--- config.mk ---
export PLATFORM = asap7
export DESIGN_NAME = instruction_queue
export DESIGN_NICKNAME = d
export VERILOG_FILES = /design/src/rtl/gpu_pkg.sv /design/src/rtl/sync_fifo.sv /design/src/rtl/instruction_queue.sv
export SDC_FILE = /design/constraint.sdc
export NUM_CORES = 1
export LEC_CHECK = 0
export BUFFER_PORTS_ARGS = -buffer_cell BUFx3_ASAP7_75t_R
export CORE_ASPECT_RATIO = 1.2
export CORE_MARGIN = 3
export CORE_UTILIZATION = 52
export CORNER = WC
export CTS_BUF_LIST = BUFx8_ASAP7_75t_R
export CTS_CLUSTER_DIAMETER = 20
export DETAILED_ROUTE_END_ITERATION = 7
export GPL_TIMING_DRIVEN = 0
export PLACE_DENSITY = 0.8
export SLEW_MARGIN = 5
export SYNTH_ARGS = -nofsm -noshare
export SYNTH_HDL_FRONTEND = slang
export SYNTH_HIERARCHICAL = 1
export SYNTH_MINIMUM_KEEP_SIZE = 0
export SYNTH_SLANG_ARGS = --single-unit
--- constraint.sdc ---
# times in ps, capacitances in fF
create_clock -name i_clk -period 925 [get_ports i_clk]
set_clock_uncertainty 10 [all_clocks]
set_input_delay 277.5 -clock i_clk [delete_from_list [all_inputs] [get_ports i_clk]]
set_output_delay 277.5 -clock i_clk [all_outputs]
set_load 5 [all_outputs]
--- src/rtl/gpu_pkg.sv ---
// Shared types and opcode field layout for the host instruction queue.
package gpu_pkg;
  localparam int INSTR_W     = 32;
  localparam int OPC_LEN_MSB = 7;
  localparam int OPC_LEN_LSB = 6;

  typedef enum logic [1:0] {IDLE, ARGS, HOLD} asm_state_t;

  // Number of argument bytes that follow an opcode.
  function automatic logic [1:0] opc_nargs(input logic [7:0] opc);
    return opc[OPC_LEN_MSB:OPC_LEN_LSB];
  endfunction
endpackage

--- src/rtl/sync_fifo.sv ---
// First-word-fall-through FIFO with occupancy count; head reads as zero when empty.
module sync_fifo #(
  parameter int DATA_W = 32,
  parameter int DEPTH  = 4
) (
  input  logic                       clk,
  input  logic                       rst,
  input  logic                       flush,
  input  logic                       push,
  input  logic [DATA_W-1:0]          push_data,
  input  logic                       pop,
  output logic [DATA_W-1:0]          head,
  output logic                       valid,
  output logic                       full,
  output logic [$clog2(DEPTH+1)-1:0] count
);
  localparam int PTR_W = $clog2(DEPTH);
  localparam int CNT_W = $clog2(DEPTH+1);
  localparam logic [CNT_W-1:0] FULL_CNT = CNT_W'(DEPTH);

  logic [DATA_W-1:0] mem [DEPTH];
  logic [PTR_W-1:0]  rd_ptr, wr_ptr;
  logic              do_push, do_pop;

  assign valid   = (count != '0);
  assign full    = (count == FULL_CNT);
  assign do_pop  = pop && valid;
  // A full FIFO still accepts a write when the head leaves in the same cycle.
  assign do_push = push && (!full || do_pop);
  assign head    = valid ? mem[rd_ptr] : '0;

  always_ff @(posedge clk)
    if (do_push && !flush) mem[wr_ptr] <= push_data;

  always_ff @(posedge clk or posedge rst) begin
    if (rst) begin
      rd_ptr <= '0;
      wr_ptr <= '0;
      count  <= '0;
    end else if (flush) begin
      rd_ptr <= '0;
      wr_ptr <= '0;
      count  <= '0;
    end else begin
      if (do_push) wr_ptr <= wr_ptr + 1'b1;
      if (do_pop)  rd_ptr <= rd_ptr + 1'b1;
      case ({do_push, do_pop})
        2'b10:   count <= count + 1'b1;
        2'b01:   count <= count - 1'b1;
        default: count <= count;
      endcase
    end
  end
endmodule

--- src/rtl/instruction_queue.sv ---
// Assembles byte-serial host writes into variable-length instructions and
// queues them for the command decoder.
module instruction_queue #(
  parameter int DATA_W      = 8,
  parameter int INSTR_W     = gpu_pkg::INSTR_W,
  parameter int DEPTH       = 4,
  parameter int SYNC_STAGES = 2
) (
  input  logic                       i_clk,
  input  logic                       i_reset,
  input  logic                       i_we,
  input  logic                       i_en,
  input  logic [DATA_W-1:0]          i_data,
  output logic                       o_ack,
  input  logic                       i_flush,
  input  logic                       i_clr_ovf,
  output logic [INSTR_W-1:0]         o_instruction,
  output logic                       o_valid,
  input  logic                       i_ready,
  output logic [$clog2(DEPTH+1)-1:0] o_count,
  output logic                       o_full,
  output logic                       o_overflow
);
  import gpu_pkg::*;

  logic strb, strb_s, strb_q, byte_ev;

  assign strb = !i_we && !i_en;

  generate
    if (SYNC_STAGES == 0) begin : g_nosync
      assign strb_s = strb;
    end else begin : g_sync
      logic [SYNC_STAGES-1:0] sync;
      always_ff @(posedge i_clk or posedge i_reset) begin
        if (i_reset) sync <= '0;
        else begin
          sync[0] <= strb;
          for (int i = 1; i < SYNC_STAGES; i++) sync[i] <= sync[i-1];
        end
      end
      assign strb_s = sync[SYNC_STAGES-1];
    end
  endgenerate

  // One event per strobe: the rising edge of the synchronised level.
  assign byte_ev = strb_s && !strb_q;

  asm_state_t         state, state_n;
  logic [INSTR_W-1:0] word, word_n, push_data;
  logic [1:0]         rem, rem_n, slot;
  logic               ack_n, ovf_set, push, pop, space, fifo_valid, fifo_full;

  assign pop   = fifo_valid && i_ready;
  assign space = !fifo_full || pop;

  always_comb begin
    state_n   = state;
    word_n    = word;
    rem_n     = rem;
    slot      = '0;
    ack_n     = 1'b0;
    ovf_set   = 1'b0;
    push      = 1'b0;
    push_data = word;
    if (i_flush) begin
      state_n = IDLE;
    end else begin
      case (state)
        IDLE: if (byte_ev) begin
          ack_n                = 1'b1;
          word_n               = '0;
          word_n[DATA_W-1:0]   = i_data;
          if (opc_nargs(i_data) == 2'd0) begin
            push_data = word_n;
            if (space) push = 1'b1;
            else       state_n = HOLD;
          end else begin
            rem_n   = opc_nargs(i_data);
            state_n = ARGS;
          end
        end
        ARGS: if (byte_ev) begin
          ack_n  = 1'b1;
          slot   = opc_nargs(word[7:0]) - rem + 2'd1;
          word_n[slot*DATA_W +: DATA_W] = i_data;
          rem_n  = rem - 2'd1;
          if (rem == 2'd1) begin
            push_data = word_n;
            if (space) begin
              push    = 1'b1;
              state_n = IDLE;
            end else begin
              state_n = HOLD;
            end
          end
        end
        HOLD: begin
          // The assembler is busy with a completed word; new bytes are lost.
          ovf_set = byte_ev;
          if (space) begin
            push    = 1'b1;
            state_n = IDLE;
          end
        end
        default: state_n = IDLE;
      endcase
    end
  end

  always_ff @(posedge i_clk or posedge i_reset) begin
    if (i_reset) begin
      state      <= IDLE;
      word       <= '0;
      rem        <= '0;
      strb_q     <= 1'b0;
      o_ack      <= 1'b0;
      o_overflow <= 1'b0;
    end else begin
      state  <= state_n;
      word   <= word_n;
      rem    <= rem_n;
      strb_q <= strb_s;
      o_ack  <= ack_n;
      if (ovf_set)        o_overflow <= 1'b1;
      else if (i_clr_ovf) o_overflow <= 1'b0;
    end
  end

  sync_fifo #(.DATA_W(INSTR_W), .DEPTH(DEPTH)) u_fifo (
    .clk       (i_clk),
    .rst       (i_reset),
    .flush     (i_flush),
    .push      (push),
    .push_data (push_data),
    .pop       (pop),
    .head      (o_instruction),
    .valid     (fifo_valid),
    .full      (fifo_full),
    .count     (o_count)
  );

  assign o_valid = fifo_valid;
  assign o_full  = fifo_full;
endmodule
--- asap7_excerpts/config.mk ---
# From asap7/config.mk (excerpt)
# A value set with ?= is a default, which the design's own settings replace.
export DONT_USE_CELLS          = *x1p*_ASAP7* *xp*_ASAP7*
export DONT_USE_CELLS          += SDF* ICG*
export IO_PLACER_H             ?= M4
export IO_PLACER_V             ?= M5
export PLACE_DENSITY ?= 0.60
export MIN_ROUTING_LAYER       ?= M2
export MIN_CLK_ROUTING_LAYER   ?= M4
export MAX_ROUTING_LAYER       ?= M7
--- asap7_excerpts/tech.lef ---
# From asap7/lef/asap7_tech_1x_201209.lef (excerpt)
LAYER M2
  TYPE ROUTING ;
  DIRECTION HORIZONTAL ;
  WIDTH 0.018 ;
  PITCH 0.045 0.036 ;
END M2
LAYER M3
  TYPE ROUTING ;
  DIRECTION VERTICAL ;
  PITCH 0.036 ;
  WIDTH 0.018 ;
END M3
LAYER M4
  TYPE ROUTING ;
  DIRECTION HORIZONTAL ;
  PITCH 0.048 ;
  WIDTH 0.024 ;
END M4
LAYER M5
  TYPE ROUTING ;
  DIRECTION VERTICAL ;
  PITCH 0.048 ;
  WIDTH 0.024 ;
END M5
LAYER M6
  TYPE ROUTING ;
  DIRECTION HORIZONTAL ;
  PITCH 0.064 ;
  WIDTH 0.032 ;
END M6
LAYER M7
  TYPE ROUTING ;
  DIRECTION VERTICAL ;
  PITCH 0.064 ;
  WIDTH 0.032 ;
  TYPE ROUTING ;
  DIRECTION VERTICAL ;
END M7
# From asap7/lef/asap7sc7p5t_28_R_1x_220121a.lef (excerpt)
SITE asap7sc7p5t
  CLASS CORE ;
  SIZE 0.054 BY 0.270 ;
END asap7sc7p5t
--- asap7_excerpts/setRC.tcl ---
# From asap7/setRC.tcl (excerpt)
# kohm/um and fF/um, for estimates until the routed wires are extracted.
set_layer_rc -layer M2 -resistance 4.62311E-02 -capacitance 1.84542E-01
set_layer_rc -layer M3 -resistance 3.63251E-02 -capacitance 1.53955E-01
set_layer_rc -layer M4 -resistance 2.03083E-02 -capacitance 1.89434E-01
set_layer_rc -layer M5 -resistance 1.93005E-02 -capacitance 1.71593E-01
set_layer_rc -layer M6 -resistance 1.18619E-02 -capacitance 1.76146E-01
set_layer_rc -layer M7 -resistance 1.25311E-02 -capacitance 1.47030E-01
set_wire_rc -signal -resistance 3.23151E-02 -capacitance 1.73323E-01
set_wire_rc -clock -resistance 5.13971E-02 -capacitance 1.44549E-01
--- asap7_excerpts/cells.lib ---
/* Excerpt of the cell library that the flow read, with its values unchanged. It holds, for a
   selection of cell families, the type with the most total area after synthesis (run 1). Some cells
   of the worst setup path after synthesis (run 1) are included. Delay tables are given for some
   arcs of that path. Further tables are examples, with their first few index points only. Units and
   nominal conditions, the same in each file, are given once. Other cells, attributes and tables are
   omitted. */
/* asap7/lib/NLDM/asap7sc7p5t_AO_RVT_SS_nldm_211120.lib.gz */
library (asap7sc7p5t_AO_RVT_SS_nldm_211120) {
  delay_model : table_lookup;
  capacitive_load_unit (1,ff);
  leakage_power_unit : "1pW";
  time_unit : "1ps";
  voltage_unit : "1V";
  input_threshold_pct_fall : 50;
  input_threshold_pct_rise : 50;
  nom_temperature : 100;
  nom_voltage : 0.63;
  output_threshold_pct_fall : 50;
  output_threshold_pct_rise : 50;
  slew_lower_threshold_pct_fall : 10;
  slew_lower_threshold_pct_rise : 10;
  slew_upper_threshold_pct_fall : 90;
  slew_upper_threshold_pct_rise : 90;
  operating_conditions (PVT_0P63V_100C) {
    process : 1;
    temperature : 100;
    voltage : 0.63;
  }
  power_lut_template (power_template_7x7_x1) {
    variable_1 : input_transition_time;
    variable_2 : total_output_net_capacitance;
  }
  cell (AO21x2_ASAP7_75t_R) {
    area : 0.10206;
    leakage_power () {
      value : 2239.41;
    }
    pin (Y) {
      direction : output;
      function : "(A1 * A2) + (B)";
      internal_power () {
        related_pin : "B";
        when : "(!A1 * !A2)";
        rise_power (power_template_7x7_x1) {
          index_1 ("5, 10");
          index_2 ("1.44, 2.88, 5.76");
          values ( \
            "0.134382, 0.140346, 0.14519", \
            "0.132572, 0.138464, 0.143647" \
          );
        }
      }
    }
    pin (A1) {
      direction : input;
      capacitance : 0.514953;
      rise_capacitance : 0.514953;
      fall_capacitance : 0.508024;
    }
    pin (A2) {
      direction : input;
      capacitance : 0.529686;
      rise_capacitance : 0.529686;
      fall_capacitance : 0.529582;
    }
    pin (B) {
      direction : input;
      capacitance : 0.530288;
      rise_capacitance : 0.526534;
      fall_capacitance : 0.530288;
    }
  }
}
/* asap7/lib/NLDM/asap7sc7p5t_INVBUF_RVT_SS_nldm_220122.lib.gz */
library (asap7sc7p5t_INVBUF_RVT_SS_nldm_211120) {
  lu_table_template (delay_template_7x7_x1) {
    variable_1 : input_net_transition;
    variable_2 : total_output_net_capacitance;
  }
  cell (BUFx2_ASAP7_75t_R) {
    area : 0.0729;
    pin (Y) {
      direction : output;
      function : "A";
      timing () {
        related_pin : "A";
        timing_sense : positive_unate;
        timing_type : combinational;
        cell_rise (delay_template_7x7_x1) {
          index_1 ("5, 10, 20, 40, 80, 160, 320");
          index_2 ("1.44, 2.88, 5.76, 11.52, 23.04, 46.08, 92.16");
          values ( \
            "24.4071, 29.7048, 39.3654, 58.0474, 95.0163, 168.819, 316.285", \
            "26.3042, 31.6256, 41.1868, 59.9505, 96.839, 170.67, 318.201", \
            "29.897, 35.1704, 44.8399, 63.53, 100.531, 174.337, 321.807", \
            "36.702, 41.9959, 51.6744, 70.2806, 107.291, 181.112, 328.579", \
            "46.8935, 52.3365, 62.1418, 80.8792, 117.768, 191.583, 339.081", \
            "60.9308, 66.7068, 76.5867, 95.437, 132.318, 205.994, 353.48", \
            "79.8397, 86.3696, 96.8407, 115.442, 152.355, 226.391, 373.977" \
          );
        }
      }
    }
    pin (A) {
      direction : input;
      capacitance : 0.5065;
      rise_capacitance : 0.5065;
      fall_capacitance : 0.506375;
    }
  }
}
/* asap7/lib/NLDM/asap7sc7p5t_OA_RVT_SS_nldm_211120.lib.gz */
library (asap7sc7p5t_OA_RVT_SS_nldm_211120) {
  cell (OA211x2_ASAP7_75t_R) {
    area : 0.11664;
    leakage_power () {
      value : 2244.72;
    }
    pin (Y) {
      direction : output;
      function : "(A1 * B * C) + (A2 * B * C)";
    }
    pin (A1) {
      direction : input;
      capacitance : 0.452518;
      rise_capacitance : 0.450054;
      fall_capacitance : 0.452518;
    }
    pin (A2) {
      direction : input;
      capacitance : 0.481403;
      rise_capacitance : 0.481403;
      fall_capacitance : 0.480953;
    }
    pin (B) {
      direction : input;
      capacitance : 0.364942;
      rise_capacitance : 0.364942;
      fall_capacitance : 0.359935;
    }
    pin (C) {
      direction : input;
      capacitance : 0.375156;
      rise_capacitance : 0.375156;
      fall_capacitance : 0.368269;
    }
  }
}
/* asap7/lib/NLDM/asap7sc7p5t_SEQ_RVT_SS_nldm_220123.lib */
library (asap7sc7p5t_SEQ_RVT_SS_nldm_220123) {
  power_lut_template (passive_power_template_7x1) {
    variable_1 : input_transition_time;
  }
  cell (DFFHQNx1_ASAP7_75t_R) {
    area : 0.2916;
    leakage_power () {
      value : 3148.24;
    }
    pin (QN) {
      direction : output;
      function : "IQN";
    }
    pin (CLK) {
      direction : input;
      capacitance : 0.446638;
      rise_capacitance : 0.446567;
      fall_capacitance : 0.446638;
      internal_power () {
        when : "(!D * !QN)";
        fall_power (passive_power_template_7x1) {
          index_1 ("5, 10, 20");
          values ( \
            "0.451302, 0.449199, 0.445102" \
          );
        }
      }
    }
    pin (D) {
      direction : input;
      capacitance : 0.524726;
      rise_capacitance : 0.524726;
      fall_capacitance : 0.518657;
    }
    ff (IQN,IQNN) {
      clocked_on : "CLK";
      next_state : "!D";
    }
  }
}
/* asap7/lib/NLDM/asap7sc7p5t_SIMPLE_RVT_SS_nldm_211120.lib.gz */
library (asap7sc7p5t_SIMPLE_RVT_SS_nldm_211120) {
  lu_table_template (delay_template_7x7_x1) {
    variable_1 : input_net_transition;
    variable_2 : total_output_net_capacitance;
  }
  cell (AND3x1_ASAP7_75t_R) {
    area : 0.08748;
    leakage_power () {
      value : 1507.8;
    }
    pin (Y) {
      direction : output;
      function : "(A * B * C)";
    }
    pin (A) {
      direction : input;
      capacitance : 0.548668;
      rise_capacitance : 0.547046;
      fall_capacitance : 0.548668;
    }
    pin (B) {
      direction : input;
      capacitance : 0.511133;
      rise_capacitance : 0.511133;
      fall_capacitance : 0.501984;
    }
    pin (C) {
      direction : input;
      capacitance : 0.510343;
      rise_capacitance : 0.510343;
      fall_capacitance : 0.499426;
    }
  }
  cell (NOR2x1_ASAP7_75t_R) {
    area : 0.08748;
    pin (Y) {
      direction : output;
      function : "(!A * !B)";
      timing () {
        related_pin : "A";
        timing_sense : negative_unate;
        timing_type : combinational;
        cell_rise (delay_template_7x7_x1) {
          index_1 ("5, 10, 20, 40, 80, 160, 320");
          index_2 ("0.72, 1.44, 2.88, 5.76, 11.52, 23.04, 46.08");
          values ( \
            "13.9447, 18.5948, 27.7935, 46.1048, 82.6606, 155.765, 301.882", \
            "15.5768, 20.2614, 29.4979, 47.8339, 84.4189, 157.523, 303.64", \
            "18.4022, 23.1218, 32.4145, 50.7577, 87.365, 160.451, 306.575", \
            "22.2957, 27.9085, 37.6717, 56.067, 92.5607, 165.852, 312.005", \
            "26.8562, 33.9783, 45.6601, 66.0198, 102.768, 176.001, 321.897", \
            "31.4828, 40.9986, 56.349, 81.5461, 122.905, 196.282, 341.894", \
            "34.6355, 47.5962, 68.7047, 101.421, 152.659, 235.855, 382.04" \
          );
        }
      }
    }
    pin (A) {
      direction : input;
      capacitance : 0.940205;
      rise_capacitance : 0.913092;
      fall_capacitance : 0.940205;
    }
    pin (B) {
      direction : input;
      capacitance : 0.955654;
      rise_capacitance : 0.955654;
      fall_capacitance : 0.953931;
    }
  }
}
# After elaboration in Yosys (flattened, before gate mapping)
# Memories as Yosys holds them, arrays and structs flattened.
# Index checks and enable logic that the tools add are counted.
dict set report totals {
  output_inout_bits 39
  register_bits 48
  mem_count 1
  ramBits 128
  in_bits 15
}
# name words width read_ports rd_clocked_by_memory_dff wr line
set mem_list {}
lappend mem_list {u_fifo.mem 4 32 1 0 1 sync_fifo.sv:21} ;# logic [DATA_W-1:0] mem [DEPTH];
dict set report classes {
  n_eq_ne 14
  n_reduce_logical 25
  shifts 2
  bitwise 1
  addsub 8
  n_mux 46
}
# operator n
set op_table {}
lappend op_table {{$mux W32} 8}
lappend op_table {{$pmux W32 S2} 2}
lappend op_table {{$neg A5 Y34} 1}
lappend op_table {{$shift A8 B34 Y32 const A} 1}
lappend op_table {{$shiftx A8 B34 Y32} 1}
lappend op_table {{$bwmux W32} 1}
lappend op_table {{$mux W2} 15}
lappend op_table {{$mux W1} 15}
lappend op_table {{$ne A3 B3 Y1 const B} 4}
lappend op_table {{$reduce_and A5 Y1} 2}
lappend op_table {{$reduce_bool A2 Y1} 4}
lappend op_table {{$add A2 B1 Y2 const B} 3}
lappend op_table {{$eq A2 B1 Y1 const B} 3}
lappend op_table {{$logic_and A1 B1 Y1} 6}
lappend op_table {{$ne A2 B2 Y1 const B} 3}
lappend op_table {{$pmux W2 S3} 1}
lappend op_table {{$pmux W3 S2} 1}
lappend op_table {{$reduce_bool A3 Y1} 2}
lappend op_table {{$logic_not A1 Y1} 5}
lappend op_table {{$eq A2 B2 Y1 const B} 2}
lappend op_table {{$logic_not A2 Y1} 2}
lappend op_table {{$ne A4 B4 Y1 const B} 1}
lappend op_table {{$pmux W2 S2} 1}
lappend op_table {{$reduce_and A4 Y1} 1}
lappend op_table {{10 further kinds} 11}

# Longest topological paths before layout
# Gate-level depths: netlist (run 1).
dict set report logic_depth {
  word_depth 12
  ltp_mapped 13
  mapped_depth_nobuf 9
}

# Hierarchy
# The synthesis (run 1) kept the hierarchy.
# module instances area_each_um2 cells_per_inst
set modules_own_cells {}
lappend modules_own_cells {sync_fifo 1 96.345 796}
lappend modules_own_cells {instruction_queue 1 39.658 310}

# Worst setup path after synthesis (run 1)
# No wires, ideal clock.
dict set report synth_path {
  path_kind {input port to flip-flop}
  from {input i_data[6]}
  to {memory u_fifo.mem[0][0]}
  n_path_buf 3
  cell_stages 10
  t_required_ps 886.7
  arrival_ps 672.7
  setup_slack_ps 214.0
  setup_time_ps 28.3
  path_cell_list {NOR2x1 AO21x1 AO21x1 OA211x2 BUFx2 BUFx2 AND4x1 BUFx2 AO21x1 OA21x2}
}
dict set report synth_between {
  elab_chain_len 9
  word_cells_on_any_way 17
}
# element line
set synth_lines {}
lappend synth_lines {{start, declared} instruction_queue.sv:13} ;# input logic [DATA_W-1:0] i_data,
lappend synth_lines {{$logic_not A2 Y1} instruction_queue.sv:74} ;# if (opc_nargs(i_data) == 2'd0) begin
lappend synth_lines {{$mux W1} instruction_queue.sv:74}
lappend synth_lines {{$mux W1} instruction_queue.sv:70} ;# IDLE: if (byte_ev) begin
lappend synth_lines {{$pmux W1 S3} instruction_queue.sv:69} ;# case (state)
lappend synth_lines {{$mux W1} instruction_queue.sv:66} ;# if (i_flush) begin
lappend synth_lines {{net push} instruction_queue.sv:52} ;# logic ack_n, ovf_set, push, pop, space, fifo_valid, fifo_full;
lappend synth_lines {{$logic_and A1 B1 Y1} sync_fifo.sv:29} ;# assign do_push = push && (!full || do_pop);
lappend synth_lines {{$logic_and A1 B1 Y1} sync_fifo.sv:33} ;# if (do_push && !flush) mem[wr_ptr] <= push_data;
lappend synth_lines {{$mux W1} sync_fifo.sv:33}
lappend synth_lines {{$mux W1 (implied by the code)} sync_fifo.sv:33}
lappend synth_lines {{end, declared} sync_fifo.sv:21}
# The timed path passes the listed nets, and every way through them passes these cells.

# Final worst setup path (run 1)
dict set report layout_path {
  from {register u_fifo.count[0]}
  to {memory u_fifo.mem[2][19]}
}
dict set report layout_between {
  elab_chain_len 12
  word_cells_on_any_way 18
}
# element line
set layout_lines {}
lappend layout_lines {{start, declared} sync_fifo.sv:15} ;# output logic [$clog2(DEPTH+1)-1:0] count
lappend layout_lines {{start signal, assigned} sync_fifo.sv:48} ;# 2'b10: count <= count + 1'b1;
lappend layout_lines {{start signal, assigned} sync_fifo.sv:49} ;# 2'b01: count <= count - 1'b1;
lappend layout_lines {{start signal, assigned} sync_fifo.sv:50} ;# default: count <= count;
lappend layout_lines {{$reduce_bool A3 Y1 *} sync_fifo.sv:25} ;# assign valid = (count != '0);
lappend layout_lines {{$logic_and A1 B1 Y1 *} instruction_queue.sv:54} ;# assign pop = fifo_valid && i_ready;
lappend layout_lines {{net pop} instruction_queue.sv:52}
lappend layout_lines {{$logic_or A1 B1 Y1 *} instruction_queue.sv:55} ;# assign space = !fifo_full || pop;
lappend layout_lines {{$mux W1 *} {instruction_queue.sv:76, instruction_queue.sv:90, instruction_queue.sv:101}}
lappend layout_lines {{$mux W1 (on tied branches)} {instruction_queue.sv:88, instruction_queue.sv:74}}
lappend layout_lines {{$mux W1 (on tied branches)} {instruction_queue.sv:83, instruction_queue.sv:70}}
lappend layout_lines {{$pmux W1 S3 *} instruction_queue.sv:69}
lappend layout_lines {{$mux W1 *} instruction_queue.sv:66}
lappend layout_lines {{net push} instruction_queue.sv:52}
lappend layout_lines {{$logic_and A1 B1 Y1 *} sync_fifo.sv:29}
lappend layout_lines {{$logic_and A1 B1 Y1 *} sync_fifo.sv:33}
lappend layout_lines {{$mux W1 *} sync_fifo.sv:33}
lappend layout_lines {{$mux W1 (implied by the code) *} sync_fifo.sv:33}
# Mark *: on every way through the listed nets, which the timed path passes. The rest lies on a longest branch.

# Use of the excerpt's cells after synthesis (run 1)
# cell_type n total_area_um2
set synth_cells_by_type {}
lappend synth_cells_by_type {DFFHQNx1 128 37.325}
lappend synth_cells_by_type {AO21x2 91 9.287}
lappend synth_cells_by_type {AND3x1 103 9.010}
lappend synth_cells_by_type {OA211x2 73 8.515}
lappend synth_cells_by_type {BUFx2 87 6.342}
lappend synth_cells_by_type {NOR2x1 6 0.525}
lappend synth_cells_by_type {{types not in the excerpt (35)} 618 64.998}
lappend synth_cells_by_type {{all cells} 1106 136.002}

# Slew, load and delay along the worst setup path after synthesis (run 1)
# No wires, ideal clock.
dict set report synth_launch {
  path_kind {input port to flip-flop}
  input_arrival_ps 277.5
}
# cell_type arc edge_in_out in_slew_ps fanout load_fF cell_delay_ps t_out_ps
set synth_arcs {}
lappend synth_arcs {NOR2x1 A->Y fall->rise 0.0 4 2.00 20.5 298.0}
lappend synth_arcs {AO21x1 A2->Y rise->rise 35.1 1 0.53 32.0 330.0}
lappend synth_arcs {AO21x1 A2->Y rise->rise 15.4 2 0.89 29.0 359.0}
lappend synth_arcs {OA211x2 B->Y rise->rise 20.4 1 0.51 38.8 397.8}
lappend synth_arcs {BUFx2 A->Y rise->rise 17.3 2 1.09 27.6 425.4}
lappend synth_arcs {BUFx2 A->Y rise->rise 14.4 10 6.39 44.8 470.2}
lappend synth_arcs {AND4x1 D->Y rise->rise 50.7 6 4.45 79.5 549.7}
lappend synth_arcs {BUFx2 A->Y rise->rise 74.4 10 5.12 58.5 608.2}
lappend synth_arcs {AO21x1 A2->Y rise->rise 43.2 1 0.53 34.0 642.2}
lappend synth_arcs {OA21x2 B->Y rise->rise 15.7 1 0.52 30.5 672.7}
dict set report synth_path_end {
  arrival_ps 672.7
  t_required_ps 886.7
  setup_slack_ps 214.0
}

==> results by group, run 1 <==
Outcome
  • Status: finished clean

STA
  • Setup TNS Final: 0 ps
  • Period utilization: 0.8750
  • Fmax: approximately 1200 MHz
  • Final period demand of the worst path: slightly above 800 ps
  • Slew Viols, Final: 0
  • RSZ-0062 raised after global routing: false
  • Final Hold Vio Count: 0
  • Final setup violation count: 0
  • Worst-Margin Slew: approximately 120 ps
  • Slew HR: 0.6403

Job
  • Max-Cap Viols: 0

Clocking
  • Clock sink count: between 150 and 200
  • Post-CTS Hold Fix Bufs: 0
  • CTS resizes: 0
  • Skew-Pair Late Insertion Delay: 95 ps
  • Root Buffer Master: BUFx8
  • H-tree Lvls: 4
  • CTS tree: built
  • Worst-path clk slew: 31 ps
  • Clock buffer count from CTS: 17
  • # Post-CTS Setup Buffers: 0
  • Longest Clk Path Bufs: 2

Synth
  • Syn Inst Count: between 1k and 1.5k
  • Synth Flop Type: DFFHQNx1
  • Number of synthesized register bits: about 180
  • Seq/Total Area, Yosys: 0.4082
  • Yosys cell types: 41
  • Synth warn: 33
  • Post-synth ARST share: 0.2727
  • Cell area after synthesis: approximately 140 µm²
  • Mean Syn Cell Area: between 0.1 and 0.15 µm²

Layout
  • Final core occ: 0.5985
  • Fillers: roughly 1.4k
  • Fraction of layout instances using a drive strength above 1: 0.3979
  • Area Growth Syn to Fin: 11.69%
  • Diode count: 0
  • NumNets Final: between 1k and 1.5k

GRT
  • Vias in the first global route: slightly above 9k
  • Total Routing Usage GR: 0.07523
  • First-pass GRT wire length: 4.799 mm
  • Gr ovfl total: 0
  • M4 Track Usage GR: 0.02627
  • M3 Track Usage GR: 0.1601
  • GR peak layer: M2
  • Largest net degree at the start of global routing: 20
  • M2 Resource Use GR: 0.1632

Power
  • Max VDD drop: approximately 980 µV
  • Power density cells: 2381 nW/µm²
  • Lkg Pwr: between 2000 and 2500 nW

Setup path
  • CP endpoint kind: flip-flop
  • Kind of critical path: flip-flop to flip-flop
  • CP Launch Type: flip-flop
  • Worst Path Arrival: 874 ps
  • Worst-path maximum fanout: 11
  • Critical Path RT: ~1000 ps

Floorplan
  • Core area: roughly 250 µm²
  • Die Width: ~21 µm
  • Initial core utilization: 0.5358
  • Die area: 492.4 µm²
  • Row Count: 64
  • Die height: 23.72 µm
  • IO Pins: 54

Detailed routing
  • Routed vias/inst: about 7.4
  • Antenna Nets Post-Route: 0
  • Initial DRC count: between 200 and 250
  • # DRC: 0
  • WL final: 3.125 mm
  • Routed len/inst: about 2.3 µm
  • DRT Pass-1 Iters: 4
  • Via count: ~10k

Placement
  • GP Congestion: between 0.5 and 0.6
  • Port Buffers: 53
  • DPL Wire Length: between 2 and 2.5 mm

Hold path
  • Hold Crit Class: flip-flop to flip-flop
flip-flops by register name, summed over array words and instances (netlist names):
name,cells
g_sync.sync,2
state,2
u_fifo/count,3
word,32
o_ack,1
u_fifo/rd_ptr,2
strb_q,1
u_fifo/mem,128
u_fifo/wr_ptr,2
rem,2
o_overflow,1
cells in the mapped netlist (4+ instances only):
cell | count | share of area
OAI21x1 | 4 | 0.0034
BUFx4f | 12 | 0.010
NAND2x1 | 81 | 0.052
BUFx6f | 5 | 0.0054
OA21x2 | 79 | 0.059
AO21x1 | 26 | 0.017
DFFHQNx1 | 128 | 0.27
OA211x2 | 73 | 0.063
AO32x1 | 44 | 0.038
NOR2x1 | 6 | 0.0039
AND4x1 | 14 | 0.011
AND2x2 | 16 | 0.010
INVx1 | 183 | 0.059
DFFASRHQNx1 | 48 | 0.13
BUFx3 | 20 | 0.013
AND3x1 | 103 | 0.066
OR4x1 | 4 | 0.0030
AO21x2 | 91 | 0.068
OR3x1 | 49 | 0.032
BUFx2 | 87 | 0.047
cell usage in the layout (no fill, tap or decap), types with 4 or more instances in the layout:
cell,count
OA21x2,79
BUFx2,87
INVx1,182
BUFx8,18
DFFASRHQNx1,48
NOR2x1,6
TIEHIx1,48
BUFx3,73
AO32x1,44
OAI21x1,4
INVx2,4
NAND2x1,81
OA211x2,73
OR4x1,4
AND2x2,16
DFFHQNx1,128
BUFx6f,6
AO21x2,91
INVx3,5
AND3x1,103
OR3x1,49
AND4x1,14
AO21x1,26
BUFx4f,12
power by group:
group	internal [mW]	total (mW)	leakage (nW)	switching, mW
Sequential	0.171	0.176	420	0.00517
Combinational	0.0258	0.0583	1740	0.0307
Clock	0.0583	0.127	81.0	0.0689
layer usage:
metal  wire [µm]  vias to the layer above
M5            45                        0
M6             0                        0
M7             0                        -
M1             -                     3906
M3          1576                      746
M2          1071                     5415
M4           432                       61
path summary, 6_finish.rpt:
check / startpoint / cells past startpoint / end / slack, ps
max: u_fifo/count[0] / 12 / u_fifo/mem[2][19] / 116
min: g_sync.sync[0] / 1 / g_sync.sync[1] / 59
max reg2reg: u_fifo/count[0] / 12 / u_fifo/mem[2][19] / 116
min reg2reg: g_sync.sync[0] / 1 / g_sync.sync[1] / 59
max in group asynchronous: i_reset / 3 / word[28] / 628
min in group asynchronous: i_reset / 2 / state[1] / 187
cell families (layout without fill, tap and decap cells):
| family | Yosys count | in the layout | share of synthesized area |
|---|---|---|---|
| flops | 176 | 176 | 0.4082 |
| simple gates | 283 | 283 | 0.1876 |
| xor+xnor | 6 | 6 | 0.007075 |
| buf+inv | 312 | 399 | 0.1371 |
| compound gates | 327 | 327 | 0.2593 |
| other cells | 2 | 48 | 0.0006432 |
metrics by stage:
step	total power [mW]	hold slack (ps)	area, µm²	setup WS [ps]	instances
final	0.3617	59.12	151.9	115.7	1367
after global routing	0.3706	63.01	151.9	100.1	1367
after CTS	0.3615	60.38	151.9	133.9	1367
after detailed placement	0.2391	60.63	146.8	113.7	1335
after global placement	0.2380	58.67	146.4	121.8	1333
after floorplan	0.2294	57.23	138.0	214.0	1152
worst max-delay path, cell delays in order, from the launching register on:
cell and delay [ps]:
DFFASRHQNx1 130, AND3x1 57, INVx1 49, BUFx2 78, NAND2x1 29, INVx1 51, OA211x2 56, BUFx2 28
BUFx2 51, AND4x1 96, BUFx2 74, AND3x1 46, AO21x2 26
final cells by class:
type	count	area, µm²	area share
multi-input cells	616	61.75	0.4065
inverters	188	8.442	0.05558
repair buffers	55	5.045	0.03321
clock buffers	18	3.149	0.02073
plain buffers	124	10.22	0.06729
clock inverters	14	1.939	0.01277
tie cells	48	2.100	0.01382
flip-flops and latches	176	55.52	0.3655
well taps	128	3.732	0.02457
Power figures use the tool's default switching activity.
==> run 2, diff against run 1 <==
CTS_BUF_LIST = not set   (was BUFx8_ASAP7_75t_R)
==> results by group, run 2 (synthesized netlist as in run 1, its figures left out) <==
Outcome
  • Status: finished clean

Layout
  • Non-Filler Instances: 1367
  • Max FFs per register: roughly 130
  • Fillers: approximately 1.4k
  • Diode count: 0
  • Most frequent cells in the layout: 182 x INVx1, 128 x DFFHQNx1, 103 x AND3x1, 91 x AO21x2, 87 x BUFx2
  • NumNets Final: 1241
  • Fraction of layout instances using a drive strength above 1: 0.3979
  • Commonest non-fill, non-tap cell in the layout: INVx1
  • Area Growth Syn to Fin: 12.66%
  • Top reg by flops: u_fifo/mem
  • Largest registers: u_fifo/mem (128), word (32), u_fifo/count (3)

Setup path
  • Worst reg2reg endpoint: u_fifo/mem[2][19]
  • Worst R2R Setup Slack: around 120 ps
  • Kind of critical path: flip-flop to output pin
  • CP Launch Type: flip-flop
  • Worst R2R Start: u_fifo/count[0]
  • Worst Path Arrival: approximately 530 ps
  • Worst-path maximum fanout: 11
  • Critical Path RT: around 640 ps
  • Reg2Reg Depth: 12
  • CP endpoint kind: output pin

Floorplan
  • Core area: roughly 250 µm²
  • IO Pins: between 50 and 60
  • Die height: between 20 and 25 µm
  • Initial core utilization: 0.5358
  • Row Count: 64
  • Die area: 492.4 µm²
  • Die Width: a little over 20 µm

Clocking
  • Post-CTS Hold Fix Bufs: 0
  • Skew-Pair Late Insertion Delay: approximately 130 ps
  • CTS tree: built
  • Clock sink count: ~180
  • Worst-path clk slew: about 30 ps
  • Clock buffer count from CTS: 17
  • Root Buffer Master: BUFx4
  • # Post-CTS Setup Buffers: 0
  • CTS resizes: 0
  • Longest Clk Path Bufs: 2
  • H-tree Lvls: 4

Placement
  • DPL Wire Length: approximately 2.3 mm
  • GP Congestion: ~0.56
  • Port Buffers: 53
  • Placed Cells incl. Taps: around 1.3k

STA
  • Fmax: 1219 MHz
  • Period utilization: 0.8872
  • Setup TNS Final: 0 ps
  • Final period demand of the worst path: between 800 and 900 ps
  • Final Hold Vio Count: 0
  • Slew Viols, Final: 0
  • Slew HR: 0.6400
  • Worst-Margin Slew: roughly 120 ps
  • Final setup violation count: 0
  • RSZ-0062 raised after global routing: false

GRT
  • First-pass GRT wire length: between 4 and 5 mm
  • M2 Resource Use GR: 0.1627
  • M4 Track Usage GR: 0.02745
  • Gr ovfl total: 0
  • Largest net degree at the start of global routing: 20
  • Vias in the first global route: just over 9k
  • Total Routing Usage GR: 0.07563
  • GR peak layer: M2
  • M3 Track Usage GR: 0.1620

Detailed routing
  • Initial DRC count: a little over 200
  • WL final: roughly 3.1 mm
  • Antenna Nets Post-Route: 0
  • Routed vias/inst: between 7 and 8
  • Via count: 10.19k
  • DRT Pass-1 Iters: 4
  • Routed len/inst: around 2.3 µm
  • # DRC: 0

Power
  • Power density cells: between 2000 and 3000 nW/µm²
  • Lkg Pwr: around 2300 nW
  • Max VDD drop: roughly 1100 µV

Job
  • Max-Cap Viols: 0

Hold path
  • WHS Path Cells: 1
  • Min-Delay Startpoint: g_sync.sync[0]
  • Hold Crit Class: flip-flop to flip-flop
  • WHS Endpoint: g_sync.sync[1]
==> run 2: cell types whose count changed in the layout (fill, tap and decap cells not counted), sizes merged <==
cell / before / now
INV: 199 / 195
BUF: 197 / 201
==> run 2: critical path: stages (launching register included) <==
cell and delay (ps):
DFFASRHQNx1 130, AND3x1 57, INVx1 48, BUFx2 78
OA21x2 50, BUFx3 37
==> run 2: worst max-delay path by stage <==
stage	startpoint	end
floorplan	i_data[6]	u_fifo/mem[0][0]
global placement	i_flush	u_fifo/mem[2][4]
detailed placement	i_flush	u_fifo/mem[2][19]
CTS	u_fifo/count[0]	o_instruction[30]
global route	u_fifo/count[0]	o_instruction[30]
finish	u_fifo/count[0]	o_instruction[30]
==> run 2: power by group <==
part           switching (mW)  internal [mW]
sequential            0.00520          0.171
clock                  0.0715         0.0906
combinational          0.0308         0.0258
==> run 2: routing by layer <==
layer	routed length, µm	up-vias
M1	-	3906
M2	1080	5473
M3	1590	748
M4	429	63
M5	41	0
M6	0	0
M7	0	-
==> run 2: through the flow <==
step	hold WS [ps]	utilization	worst slack (ps)	area (µm²)	power (mW)
after floorplan	57.23	-	214.0	138.0	0.2294
final	59.17	0.6037	104.3	153.2	0.3970
after CTS	60.42	0.6037	110.2	153.2	0.3965
after global routing	63.06	0.6037	84.64	153.2	0.4060
after global placement	58.67	0.5767	121.8	146.4	0.2380
after detailed placement	60.63	0.5784	113.7	146.8	0.2391
==> run 2: cell type report <==
cell class / count / area [µm²] / area share
multi-input combinational: 616 / 61.75 / 0.4030
sequential: 176 / 55.52 / 0.3624
buffer: 124 / 10.22 / 0.06670
inverter: 188 / 8.442 / 0.05510
timing repair buffer: 55 / 5.045 / 0.03292
clock buffer: 22 / 4.768 / 0.03112
tap: 128 / 3.732 / 0.02436
tie: 48 / 2.100 / 0.01370
clock inverter: 10 / 1.648 / 0.01075
==> run 3, diff against run 2 <==
==> constraint.sdc (replaced) <==
# times in ps, capacitances in fF
create_clock -name i_clk -period 925 [get_ports i_clk]
set_clock_uncertainty 10 [all_clocks]
set_input_delay 0 -clock i_clk [delete_from_list [all_inputs] [get_ports i_clk]]
set_output_delay 0 -clock i_clk [all_outputs]
set_load 5 [all_outputs]
==> results by group, run 3 (synthesized netlist as in run 1, its figures left out) <==
Outcome
  • Status: finished clean

Clocking
  • H-tree Lvls: 4
  • Worst-path clk slew: ~30 ps
  • Clock buffer count from CTS: 17
  • CTS resizes: 0
  • Clock sink count: roughly 180
  • CTS tree: built
  • Skew-Pair Late Insertion Delay: between 100 and 150 ps
  • Root Buffer Master: BUFx4
  • Longest Clk Path Bufs: 2

GRT
  • Vias in the first global route: ~9.6k
  • Total Routing Usage GR: 0.08011
  • First-pass GRT wire length: 5.091 mm
  • Largest net degree at the start of global routing: 20
  • Gr ovfl total: 0

Detailed routing
  • # DRC: 0
  • Routed len/inst: 2.327 µm
  • Routed vias/inst: 7.424
  • Antenna Nets Post-Route: 0
  • WL final: 3.332 mm
  • Initial DRC count: between 200 and 300
  • M2 wire length: roughly 1.1 mm
  • DRT Pass-1 Iters: 4
  • Via count: ~11k
  • WL M3: 1.739 mm
  • M4 WL: approximately 450 µm

Power
  • Lkg Pwr: 2342 nW
  • Power density cells: between 2000 and 3000 nW/µm²
  • Max VDD drop: between 1000 and 1500 µV

Floorplan
  • Die height: 23.72 µm
  • Die area: between 400 and 500 µm²
  • Initial core utilization: 0.5358
  • Core area: 253.8 µm²
  • Die Width: around 21 µm
  • IO Pins: 54
  • Row Count: 64

Layout
  • Diode count: 0
  • NumNets Final: between 1k and 1.5k
  • Most frequent cells in the layout: 182 x INVx1, 152 x BUFx2, 128 x DFFHQNx1, 103 x AND3x1, 91 x AO21x2
  • Non-Filler Instances: between 1k and 1.5k
  • Max FFs per register: roughly 130
  • Largest registers: u_fifo/mem (128), word (32), u_fifo/count (3)
  • Top reg by flops: u_fifo/mem
  • Final core occ: 0.6224
  • Area Growth Syn to Fin: 16.15%
  • Commonest non-fill, non-tap cell in the layout: INVx1
  • Fraction of layout instances using a drive strength above 1: 0.4279

Hold path
  • WHS Path Cells: 8
  • Min-Delay Startpoint: i_clr_ovf
  • Hold Crit Class: input port to flip-flop

Setup path
  • Worst Path Arrival: 908 ps
  • Worst R2R Setup Slack: between 100 and 150 ps
  • Kind of critical path: flip-flop to flip-flop
  • Worst Setup EP: u_fifo/mem[2][19]
  • Critical Path RT: ~1000 ps
  • Worst R2R Start: u_fifo/count[0]
  • Setup crit start: u_fifo/count[0]
  • Worst-path maximum fanout: 11
  • CP endpoint kind: flip-flop
  • CP Launch Type: flip-flop
  • Worst reg2reg endpoint: u_fifo/mem[2][19]
  • Reg2Reg Depth: 12

STA
  • Slew HR: 0.6440
  • Setup TNS Final: 0 ps
  • Worst setup margin: 112.7 ps
  • RSZ-0062 raised after global routing: false
  • Final Hold Vio Count: 0
  • Slew Viols, Final: 0
  • Fmax: approximately 1200 MHz
  • Period utilization: 0.8781
  • Worst-Margin Slew: between 100 and 150 ps
  • Hold WS: ~14 ps
  • Final setup violation count: 0
  • Final period demand of the worst path: between 800 and 900 ps

Placement
  • DPL Wire Length: 2.271 mm
  • Placed Cells incl. Taps: about 1.3k
  • Port Buffers: between 50 and 60
  • GP Congestion: 0.5555
  • Dpl ws: 135.3 ps

Job
  • Max-Cap Viols: 0
==> run 3: final cells by class <==
| type | count | area [µm²] |
|---|---|---|
| multi-input combinational | 616 | 61.75 |
| tie | 48 | 2.100 |
| sequential | 176 | 55.52 |
| inverter | 188 | 8.442 |
| clock buffer | 22 | 4.768 |
| fill | 1317 | 95.85 |
| tap | 128 | 3.732 |
| timing repair buffer | 120 | 9.783 |
| buffer | 124 | 10.22 |
| clock inverter | 10 | 1.648 |
==> run 3: per-layer routing <==
layer | vias to the layer above | share of wire | global-route usage
M1 | 4036 | - | -
M2 | 5763 | 0.33 | 0.1669
M3 | 784 | 0.52 | 0.1766
M4 | 48 | 0.13 | 0.02776
M5 | 0 | 0.014 | 0.01332
M6 | 0 | 0 | 0
M7 | - | 0 | 0
==> run 3: how the worst min path moves through the flow <==
stage	endpoint	slack (ps)
6_report	o_overflow	14
5_1_grt	o_overflow	6
4_1_cts	o_overflow	5
3_5_place_dp	g_sync.sync[0]	5
3_3_place_gp	o_overflow	4
2_1_floorplan	u_fifo/count[1]	-21
==> run 3: stage by stage <==
stage | instance area (µm²) | power (mW)
2_1_floorplan | 138.0 | 0.2294
3_3_place_gp | 146.4 | 0.2380
3_5_place_dp | 146.8 | 0.2391
4_1_cts | 158.0 | 0.4013
5_1_grt | 158.0 | 0.4112
6_report | 158.0 | 0.4023
==> run 3: report_power, final <==
group | switching, mW | internal [mW]
Clock | 0.0716 | 0.0906
Combinational | 0.0325 | 0.0292
Sequential | 0.00523 | 0.171
==> run 3: worst max-delay path, stage by stage, from the launching register on <==
cell         delay, ps
DFFASRHQNx1        131
AND3x1              56
INVx1               47
BUFx2               75
NAND2x1             31
INVx1               52
OA211x2             56
BUFx2               29
BUFx2               52
AND4x1              96
BUFx2               73
AND3x1              45
AO21x2              26
==> run 3: what timing repair did <==
item / CTS / global route
hold buffers: 65 / 0
setup buffers: 0 / 0
hold endpoints to repair: 138 / 0
